**config.mk**
```make
export PLATFORM = ihp-sg13g2
export DESIGN_NAME = instr_sequencer_flat
export DESIGN_NICKNAME = d
export VERILOG_FILES = /design/src/rtl/instr_sequencer_if.sv /design/src/rtl/instr_sequencer.sv /design/src/flat_wrapper.sv
export SDC_FILE = /design/constraint.sdc
export NUM_CORES = 1
export LEC_CHECK = 0
export ABC_CLOCK_PERIOD_IN_PS = 1900
export BUFFER_PORTS_ARGS = -buffer_cell sg13g2_buf_2
export CAP_MARGIN = 20
export CORE_MARGIN = 24
export CORE_UTILIZATION = 45
export CTS_BUF_LIST = sg13g2_buf_2
export CTS_CLUSTER_DIAMETER = 100
export DETAILED_ROUTE_END_ITERATION = 8
export PLACE_DENSITY = 0.66
export SYNTH_ARGS = -nofsm -noshare
export SYNTH_HDL_FRONTEND = slang
export SYNTH_SLANG_ARGS = --single-unit
```
**constraint.sdc**
```tcl
create_clock -name clk -period 1.9 [get_ports clk]
set_clock_uncertainty 0.15 [all_clocks]
set_input_delay 0.095 -clock clk [delete_from_list [all_inputs] [get_ports clk]]
set_output_delay 0.095 -clock clk [all_outputs]
set_load 0.02 [all_outputs]
```
**src/rtl/instr_sequencer_if.sv**
```systemverilog
// Issue channel between the instruction sequencer and the matrix coprocessor.
// The sequencer offers an instruction with valid/ready, then waits for a done pulse.
interface instr_sequencer_if #(
  parameter int INSTR_W = 22
);
  logic [INSTR_W-1:0] instr_out;
  logic               instr_valid;
  logic               cop_ready;
  logic               cop_done;

  modport master (
    output instr_out,
    output instr_valid,
    input  cop_ready,
    input  cop_done
  );

  modport slave (
    input  instr_out,
    input  instr_valid,
    output cop_ready,
    output cop_done
  );
endinterface

```
**src/rtl/instr_sequencer.sv**
```systemverilog
// Program RAM plus a four-state issue FSM that feeds the matrix coprocessor one
// instruction per step request, or back-to-back while auto_run is held.
module instr_sequencer #(
  parameter int INSTR_W = 22,
  parameter int DEPTH   = 30,
  parameter int ADDR_W  = 5,
  parameter int TIMEOUT = 1024
) (
  input  logic               clk,
  input  logic               rst,
  input  logic               prog_we_i,
  input  logic [ADDR_W-1:0]  prog_addr_i,
  input  logic [INSTR_W-1:0] prog_data_i,
  input  logic               step_in_i,
  input  logic               auto_run_i,
  input  logic               err_clr_i,
  output logic               busy_o,
  output logic [ADDR_W-1:0]  pc_out_o,
  output logic               timeout_err_o,
  instr_sequencer_if.master  cop
);

  localparam int                CNT_W     = $clog2(TIMEOUT);
  localparam logic [ADDR_W-1:0] LAST_ADDR = ADDR_W'(DEPTH - 1);
  localparam logic [CNT_W-1:0]  CNT_LAST  = CNT_W'(TIMEOUT - 1);

  typedef enum logic [1:0] {
    S_IDLE,
    S_FETCH,
    S_ISSUE,
    S_WAIT
  } state_e;

  state_e             state_q, state_d;
  logic [ADDR_W-1:0]  pc_q, pc_d;
  logic [INSTR_W-1:0] instr_q, instr_d;
  logic [CNT_W-1:0]   waitCnt_q, waitCnt_d;
  logic               timeoutErr_q, timeoutErr_d;
  logic               step_q;
  logic               stepEdge;

  logic [INSTR_W-1:0] mem [DEPTH];

  // Writes beyond the last program word are dropped rather than aliased.
  always_ff @(posedge clk) begin
    if (prog_we_i && (prog_addr_i <= LAST_ADDR)) begin
      mem[prog_addr_i] <= prog_data_i;
    end
  end

  assign stepEdge = step_in_i & ~step_q;

  always_comb begin
    state_d      = state_q;
    pc_d         = pc_q;
    instr_d      = instr_q;
    waitCnt_d    = waitCnt_q;
    timeoutErr_d = timeoutErr_q & ~err_clr_i;

    case (state_q)
      S_IDLE: begin
        if (stepEdge || auto_run_i) begin
          state_d = S_FETCH;
        end
      end
      // The RAM word is captured at the FETCH edge, so a write landing on the same
      // edge is not yet visible and the old word is issued.
      S_FETCH: begin
        instr_d = mem[pc_q];
        state_d = S_ISSUE;
      end
      S_ISSUE: begin
        if (cop.cop_ready) begin
          state_d   = S_WAIT;
          waitCnt_d = '0;
        end
      end
      S_WAIT: begin
        if (cop.cop_done) begin
          state_d = S_IDLE;
          pc_d    = (pc_q == LAST_ADDR) ? '0 : pc_q + 1'b1;
        end else if (waitCnt_q == CNT_LAST) begin
          state_d      = S_IDLE;
          timeoutErr_d = 1'b1;
        end else begin
          waitCnt_d = waitCnt_q + 1'b1;
        end
      end
      default: state_d = S_IDLE;
    endcase
  end

  always_ff @(posedge clk or posedge rst) begin
    if (rst) begin
      state_q      <= S_IDLE;
      pc_q         <= '0;
      instr_q      <= '0;
      waitCnt_q    <= '0;
      timeoutErr_q <= 1'b0;
      step_q       <= 1'b0;
    end else begin
      state_q      <= state_d;
      pc_q         <= pc_d;
      instr_q      <= instr_d;
      waitCnt_q    <= waitCnt_d;
      timeoutErr_q <= timeoutErr_d;
      step_q       <= step_in_i;
    end
  end

  assign cop.instr_out   = instr_q;
  assign cop.instr_valid = (state_q == S_ISSUE);
  assign busy_o          = (state_q != S_IDLE);
  assign pc_out_o        = pc_q;
  assign timeout_err_o   = timeoutErr_q;

endmodule

```
**src/flat_wrapper.sv**
```systemverilog
// flat-port wrapper written by rule: the top's interface ports become plain ports
module instr_sequencer_flat 
#(
  parameter int INSTR_W = 22,
  parameter int DEPTH   = 30,
  parameter int ADDR_W  = 5,
  parameter int TIMEOUT = 1024
)
  (clk, rst, prog_we_i, prog_addr_i, prog_data_i, step_in_i, auto_run_i, err_clr_i, busy_o, pc_out_o, timeout_err_o, cop_instr_out, cop_instr_valid, cop_cop_ready, cop_cop_done);
  instr_sequencer_if #(.INSTR_W(INSTR_W)) cop_i ();
  input  logic clk;
  input  logic rst;
  input  logic prog_we_i;
  input  logic [ADDR_W-1:0] prog_addr_i;
  input  logic [INSTR_W-1:0] prog_data_i;
  input  logic step_in_i;
  input  logic auto_run_i;
  input  logic err_clr_i;
  output logic busy_o;
  output logic [ADDR_W-1:0] pc_out_o;
  output logic timeout_err_o;
  output wire logic [$bits(cop_i.instr_out)-1:0] cop_instr_out;
  output wire logic [$bits(cop_i.instr_valid)-1:0] cop_instr_valid;
  input wire logic [$bits(cop_i.cop_ready)-1:0] cop_cop_ready;
  input wire logic [$bits(cop_i.cop_done)-1:0] cop_cop_done;
  assign cop_instr_out = cop_i.instr_out;
  assign cop_instr_valid = cop_i.instr_valid;
  assign cop_i.cop_ready = cop_cop_ready;
  assign cop_i.cop_done = cop_cop_done;
  instr_sequencer #(.INSTR_W(INSTR_W), .DEPTH(DEPTH), .ADDR_W(ADDR_W), .TIMEOUT(TIMEOUT)) u_core (.clk(clk), .rst(rst), .prog_we_i(prog_we_i), .prog_addr_i(prog_addr_i), .prog_data_i(prog_data_i), .step_in_i(step_in_i), .auto_run_i(auto_run_i), .err_clr_i(err_clr_i), .busy_o(busy_o), .pc_out_o(pc_out_o), .timeout_err_o(timeout_err_o), .cop(cop_i));
endmodule
```
---- After elaboration in Yosys (flattened, before gate mapping) ----
Memory sizes are Yosys's and may differ from the RTL's. A register that Yosys moved wholly into a read port is not among the register bits.
Cells that the tools add are included.
word-level totals
  logic and storage cells ................. 46
  memories ................................ 1
  register bits ........................... 19
  input bits .............................. 35
  bits in writable memories ............... 660
operators by class
  mux-type cells .......................... 15
  order comparisons ....................... 1
  reduce and logical (&&, ||, !) cells .... 8
  bitwise logic cells ..................... 4
  $add $sub $neg .......................... 2
  equality and inequality tests ........... 10
memories
  memory      words  bits a word  read ports  clocked after memory_dff  wr ports  line                   text
  u_core.mem  30     22           1           1                         1         instr_sequencer.sv:42  logic [INSTR_W-1:0] mem [DEPTH];
operators with widths
  kind                                           count
  2-to-1 mux 10 bit                              3
  one-hot mux 10 bit (2 select lines)            1
  adder 10 x 1 -> 10 bit, second input constant  1
  == test 10 bit, second input constant          1
  2-to-1 mux 2 bit                               4
  one-hot mux 2 bit (4 select lines)             1
  adder 5 x 1 -> 5 bit, second input constant    1
  == test 5 bit, second input constant           1
  <= comparator 5 bit, second input constant     1
  2-to-1 mux 1 bit                               5
  2-to-1 mux 5 bit                               1
  == test 2 bit, second input constant           2
  != test 2 x 1 -> 1 bit, second input constant  2
  != test 2 bit, second input constant           2
  AND reduction 4 bit                            1
  nonzero test 2 bit                             2
  != test 3 x 2 -> 1 bit, second input constant  1
  AND reduction 3 bit                            1
  bitwise AND 1 bit                              2
  == test 2 x 1 -> 1 bit, second input constant  1
  logical NOT 2 bit                              1
  inverter 1 bit                                 2
  AND reduction 2 bit                            1
  logical AND 1 bit                              1
  logical OR 1 bit                               1

---- Depth between registers and ports, before layout ----
Gate-level depths: netlist (run 1).
  word-level depth ........................ 5
  mapped depth ............................ 9
  mapped depth without buffers ............ 5

---- Worst setup path after synthesis (run 1) ----
OpenSTA, ideal clock, no wires.
  kind .................................... register to register
  from .................................... register u_core.pc_q[0], in the netlist u_core.pc_out_o[0]
  to ...................................... register u_core.instr_q[20], in the netlist u_core.cop.instr_out[20], read port of u_core.mem
  library setup time ...................... 0.130 ns
  data arrival time ....................... 1.153 ns
  cell stages (with the launch flop) ...... 8
  path buffers ............................ 3
  slack ................................... 0.467 ns
  clock period less this slack ............ 1.433 ns
  cell sequence ........................... dfrbpq_1 > buf_8 > buf_8 > buf_4 > mux4_1 > mux2_1 > a221oi_1 > a22oi_1
RTL lines
  item                    line                    text
  from (decl)             instr_sequencer.sv:35   logic [ADDR_W-1:0] pc_q, pc_d;
  from (signal assigned)  instr_sequencer.sv:103  pc_q <= pc_d;
  to (decl)               instr_sequencer.sv:36   logic [INSTR_W-1:0] instr_q, instr_d;

---- Worst setup path after layout (run 1) ----
  from .................................... input port prog_addr_i[2]
  to ...................................... memory u_core.mem[11][4]
on the way
  word-level cells in the longest chain between the ends .. 4
RTL lines
  item                                    line                   text
  from (decl)                             flat_wrapper.sv:14     input logic [ADDR_W-1:0] prog_addr_i;
  <= comparator 5 bit                     instr_sequencer.sv:46  if (prog_we_i && (prog_addr_i <= LAST_ADDR)) begin
  logical AND 1 bit                       instr_sequencer.sv:46
  2-to-1 mux 1 bit                        instr_sequencer.sv:46
  2-to-1 mux 1 bit (implied by the code)  instr_sequencer.sv:47  mem[prog_addr_i] <= prog_data_i;
  to (decl)                               instr_sequencer.sv:42
Parallel ways exist; a longest one is shown, timed or not.

==> results.md, run 1 <==
* Outcome: complete, but fails checks
* Failing checks: fanout limit, setup timing
* Die area at 0.171 mm2
* CP max stage delay at 430 ps
* Power Dens Cells at 594 mW/mm2
* CP required at 2320 ps
* Commonest non-fill, non-tap cell in the layout: mux2_1
* IO buf count at 64
* Relative slew slack at 82.4%
* Max clock buf depth at 3
* Flops & latches, synth at 701
* CP Max Fanout at 7
* RSZ-0062 raised after global routing: false
* CTS tree: built
* Top cell by count, worst path: dlygate4sd3_1
* GP Congestion at 0.489
* Worst min path class: input port to register
* CTS Buf Count at 105
* Largest net degree at the start of global routing at 17
* Ports at 65
* Synth Cell Area at 0.0603 mm2
* Final Max Tran Viols at 0
* CP max stage cell: dlygate4sd3_1
* Fin crit share at 102%
* Compound-Gate Fraction of Synth Area at 2.25%
* FF+latch area at 0.0343 mm2
* FP Rows at 96
* Crit-path cells: dlygate4sd3_1, buf_2, nor2b_2, dlygate4sd3_1, nand2_2, dlygate4sd3_1, nor2_1, buf_1, buf_2, mux2_1
* Clock Latency Late Sink at 710 ps
* Starting density of the core at 45.4%
* CTS root buf: buf_2
* Nets at 3255
* Post-synthesis sequential area ratio at 57.0%
* CTS H-tree lvls at 4
* Die Wd at 414 um
* # DRC at 0
* Startpoint class of the critical path: input port
* Final WL at 120 mm
* Fin. Hold Viols at 0
* Fmax achieved at 515 MHz
* Kind of critical path: input port to register
* Multi-input gate area at 0.0222 mm2
* Syn avg cell area at 27.1 um2
* CP endpoint kind: register
* Antenna diode count at 0
* Initial antenna violation count at 1
* Multiplexer share of the synthesized area at 31.4%
* Final min period at 1940 ps
* Final HPWL DP at 88.8 mm
* Area Overhead vs Synth at 12.8%
* Max-Cap Viols at 0
* Routed Antenna Nets at 0
* Via count at 19700
* Vias in the first global route at 21900
* Final worst slack at -41.6 ps
* Xor and xnor area share after synthesis at 0.0241%
* Clock transition at path regs at 90 ps
* Share of cells above drive strength 1 at 9.85%
* Yosys warnings at 1
* Core area at 0.133 mm2
* Combinational family with the most area after synthesis: multiplexers
* Total grt overflow at 0
* Worst EP arrival at 2360 ps
* Max-fanout violation count at 1
* Vias per std cell at 6.10
* Average wire per standard cell at 37.2 um
* Final hold slack at 141 ps
* Initial drt markers at 858
* Tightest Pin Transition at 441 ps
* LEAKAGE at 4460 nW
* Peak supply drop at 6610 uV
* Synth Instances at 2222
* Final setup fails at 10
* TritonRoute pass-1 iters at 4
* GRT Util Overall at 9.03%
* # fillers at 6982
* Util after Layout at 51.2%
* First-pass GRT wire length at 177 mm
* Die extent in y at 414 um
* Simple-gate area share of the yosys netlist at 3.28%
* Post-synthesis cell type count at 37
* Most frequent cells in the layout: mux2_1, dfrbpq_1, tiehi, buf_2, buf_1
* Tap Count at 0
* Clock Sinks at 701
[stage by stage]
step / instances / power (mW) / setup TNS (ps) / instance area [um2] / worst slack (ps)
after floorplan: 2881 / 33.4 / 0 / 65000 / 467
after global placement: 3013 / 36.0 / 0 / 65300 / 203
after detailed placement: 3013 / 36.2 / 0 / 65300 / 220
after CTS: 3216 / 40.4 / 0 / 67800 / 13.4
after global routing: 3227 / 41.8 / 0 / 67900 / 10.7
final: 3227 / 40.3 / -151 / 67900 / -41.6
[Yosys cell counts]
master / number / area (um2)
a21o_1: 3 / 38.1
a21oi_1: 53 / 481
a221oi_1: 11 / 160
a22oi_1: 25 / 271
and2_1: 16 / 145
and3_1: 1 / 12.7
and4_1: 1 / 14.5
buf_1: 104 / 755
buf_16: 1 / 45.4
buf_2: 53 / 481
buf_4: 53 / 769
buf_8: 65 / 1530
dfrbpq_1: 701 / 34300
inv_1: 11 / 59.9
inv_2: 1 / 7.26
inv_4: 1 / 10.9
mux2_1: 720 / 13100
mux4_1: 153 / 5830
nand2_1: 22 / 160
nand2_2: 2 / 21.8
nand2b_1: 50 / 454
nand2b_2: 2 / 29.0
nand3_1: 13 / 118
nand3b_1: 9 / 114
nand4_1: 3 / 32.7
nor2_1: 45 / 327
nor2_2: 3 / 32.7
nor2b_1: 17 / 154
nor2b_2: 2 / 25.4
nor3_1: 7 / 63.5
nor4_1: 7 / 76.2
o21ai_1: 45 / 408
or2_1: 16 / 145
or3_1: 3 / 38.1
or4_1: 1 / 14.5
tiehi: 1 / 7.26
xnor2_1: 1 / 14.5
[metal layers]
layer | track usage (%) | part of all wire, % | routed length [um]
Metal3 | 15.8 | 48 | 57600
Metal5 | 0 | 0.012 | 14
Metal4 | 0.137 | 1.2 | 1440
Metal2 | 20.5 | 51 | 61100
[power by group]
group | internal [mW] | switching, mW
Sequential | 23.6 | 1.17
Combinational | 6.62 | 4.56
Clock | 1.19 | 3.22
[repair_timing]
action                                  CTS  global route
hold buffers                             89            10
endpoints found under the hold margin   707            54
setup buffers                             0             1
endpoints found under the setup margin    0             4
gates resized for setup                   0             5
[worst max-delay path, delay by kind of cell]
kind	cells	cell delay, ps
buffers and inverters	6	1840
multiplexers	1	200
AND/OR/NAND/NOR	3	230
[flip-flops by register name, summed over array words and instances (netlist names)]
register and cells:
u_core.mem 660, u_core.cop.instr_out 22, u_core.step_q 1, u_core.timeout_err_o 1, u_core.pc_out_o 5, u_core.state_q 2
u_core.waitCnt_q 10
[final timing paths]
kind                                        start                  end  slack [ps]  cells after the start
worst max-delay path               prog_addr_i[2]    u_core.mem[11][4]         -40                     10
worst min-delay path               prog_addr_i[0]    u_core.mem[6][17]         140                      5
worst max register to register  u_core.state_q[1]    u_core.state_q[0]         160                      6
worst min register to register  u_core.mem[21][2]    u_core.mem[21][2]         180                      1
max in group asynchronous                     rst  u_core.waitCnt_q[5]         720                      6
min in group asynchronous                     rst        u_core.step_q         480                      4
[kinds of logic (layout without fill, tap and decap cells)]
logic type | after synthesis | after routing
and+or+nand+nor | 220 | 220
muxes | 873 | 873
xor gates and xnor gates | 1 | 1
DFF | 701 | 701
buffers and inverters | 289 | 635
AOI/OAI and AO/OA | 137 | 137
other | 1 | 660
[layout make-up]
type	instances	area share, %
Sequential cell	701	50.6
Multi-Input combinational cell	1231	32.7
Timing Repair Buffer	508	8.01
Tie cell	660	7.05
Clock inverter	1	0.0160
Inverter	13	0.115
Clock buffer	113	1.51
No activity file was read; power rests on OpenSTA's default activity.
==> run 2, diff against run 1 <==
--- a/config.mk
+++ b/config.mk
@@ -8,12 +8,14 @@
 export ABC_CLOCK_PERIOD_IN_PS = 1900
 export BUFFER_PORTS_ARGS = -buffer_cell sg13g2_buf_2
 export CAP_MARGIN = 20
+export CELL_PAD_IN_SITES_DETAIL_PLACEMENT = 0
+export CELL_PAD_IN_SITES_GLOBAL_PLACEMENT = 1
 export CORE_MARGIN = 24
 export CORE_UTILIZATION = 45
 export CTS_BUF_LIST = sg13g2_buf_2
 export CTS_CLUSTER_DIAMETER = 100
 export DETAILED_ROUTE_END_ITERATION = 8
-export PLACE_DENSITY = 0.66
+export PLACE_DENSITY = 0.73
 export SYNTH_ARGS = -nofsm -noshare
 export SYNTH_HDL_FRONTEND = slang
 export SYNTH_SLANG_ARGS = --single-unit
==> results.md, run 2 (same netlist as run 1, synthesis figures left out) <==
* Max clock buf depth at 3
* Max-fanout violation count at 1
* GP Congestion at 0.492
* Sw frac at 22.1%
* CTS Buf Count at 105
* Clock Power Share at 11.0%
* Most frequent cells in the layout: mux2_1, dfrbpq_1, tiehi, buf_2, buf_1
* Ports at 65
* Final Max Tran Viols at 0
* Tightest Pin Transition at 529 ps
* P_sw at 8.90 mW
* CTS tree: built
* Final min period at 1900 ps
* # DRC at 0
* CP required at 2320 ps
* Average wire per standard cell at 38.1 um
* Power Dens Cells at 593 mW/mm2
* Initial drt markers at 858
* Peak supply drop at 6760 uV
* Antenna diode count at 0
* R2r setup slk at 150 ps
* Multi-input gate area at 0.0222 mm2
* TritonRoute pass-1 iters at 5
* Nets at 3246
* Metal4 routed WL at 1.59 mm
* Relative slew slack at 78.9%
* Die area at 0.171 mm2
* Final worst slack at 0.208 ps
* Via count at 19800
* Kind of critical path: input port to register
* Fin. Hold Viols at 0
* Vias per std cell at 6.15
* RSZ-0062 raised after global routing: false
* Startpoint class of the critical path: input port
* CTS H-tree lvls at 4
* Failing checks: fanout limit
* # fillers at 7016
* Final WL at 123 mm
* Setup TNS Final at 0 ps
* First-pass GRT wire length at 177 mm
* Worst r2r src: u_core.pc_out_o[1]
* LEAKAGE at 4470 nW
* Routed Antenna Nets at 0
* Worst EP arrival at 2320 ps
* Final hold slack at 135 ps
* FP Rows at 96
* Metal3 routed WL at 57.7 mm
* Worst reg2reg path depth at 8
* Sequential share of power at 61.5%
* Outcome: complete, but fails checks
* IO buf count at 64
* Die extent in y at 414 um
* Max reg flops at 660
* Final setup fails at 0
* Clock Latency Late Sink at 720 ps
* Starting density of the core at 45.4%
* Share of cells above drive strength 1 at 9.91%
* Core area at 0.133 mm2
* Wl on Metal2 at 63.1 mm
* CTS root buf: buf_2
* Final HPWL DP at 91.0 mm
* Fmax achieved at 526 MHz
* RR Endpoint: u_core.cop.instr_out[4]
* GRT Util Overall at 9.18%
* Internal at 31.3 mW
* CP Max Fanout at 8
* Util after Layout at 51.0%
* Vias in the first global route at 21500
* Area Overhead vs Synth at 12.4%
* Max-Cap Viols at 0
* Fin crit share at 100%
* Die Wd at 414 um
* Combinational share of power at 27.5%
* Clock transition at path regs at 90 ps
* Commonest non-fill, non-tap cell in the layout: mux2_1
* FF+latch area at 0.0343 mm2
* DR top layer: Metal5
* Worst min path class: input port to async pin
* CP endpoint kind: register
* Post-Place Worst Slack at 138 ps
* Most flops, register: u_core.mem
* Total grt overflow at 0
* Clock Sinks at 701
* Initial antenna violation count at 1
* Largest net degree at the start of global routing at 17
* Tap Count at 0
==> run 2: repair_timing <==
item | in CTS | in global routing
pin swaps | 0 | 0
hold buffers | 87 | 7
resized for setup | 4 | 4
endpoints found under the setup margin | 2 | 3
setup buffers | 0 | 2
hold endpoints to repair | 700 | 48
==> run 2: power groups by stage <==
stage	combinational, mW	sequential (mW)	clock [mW]
floorplan	8.63	24.8	0
global placement	10.8	25.1	0
detailed placement	10.9	25.2	0
CTS	11.1	24.7	4.42
global route	11.8	24.9	4.95
finish	11.1	24.7	4.41
==> run 2: critical path, stage by stage <==
cell and delay [ps]:
dlygate4sd3_1 380, buf_2 110, nor2_1 70, dlygate4sd3_1 390, and2_1 90, dlygate4sd3_1 410, nand2b_1 220, buf_1 330
mux2_1 210
==> run 2: stage by stage <==
step	cells	instance area (um2)	power, mW
2_1_floorplan	2881	65000	33.4
3_3_place_gp	3008	65100	35.9
3_5_place_dp	3008	65100	36.1
4_1_cts	3209	67600	40.2
5_1_grt	3218	67800	41.7
6_report	3218	67800	40.2
==> run 2: per-layer routing <==
layer   global-route usage [%]  vias up
Metal3                    15.7      274
Metal4                 0.00732        6
Metal2                    21.5     9477
Metal5                       0        -
Metal1                       -    10000
==> run 2: how the worst max path moves through the flow <==
stage                     cells after the start                from                        to
after floorplan                               7  u_core.pc_out_o[0]  u_core.cop.instr_out[20]
after global placement                        8  u_core.pc_out_o[1]   u_core.cop.instr_out[4]
after detailed placement                      7  u_core.pc_out_o[1]   u_core.cop.instr_out[0]
after CTS                                     3  u_core.pc_out_o[0]               pc_out_o[0]
after global routing                          4  u_core.pc_out_o[3]               pc_out_o[3]
final                                         9      prog_addr_i[4]         u_core.mem[1][13]
==> run 2: cell type report <==
| cell class | instances | area share, % |
|---|---|---|
| clock buffer | 113 | 1.51 |
| clock inverter | 1 | 0.0161 |
| inverter | 13 | 0.115 |
| multi-input combinational | 1231 | 32.8 |
| sequential | 701 | 50.7 |
| tie | 660 | 7.07 |
| timing repair buffer | 499 | 7.76 |
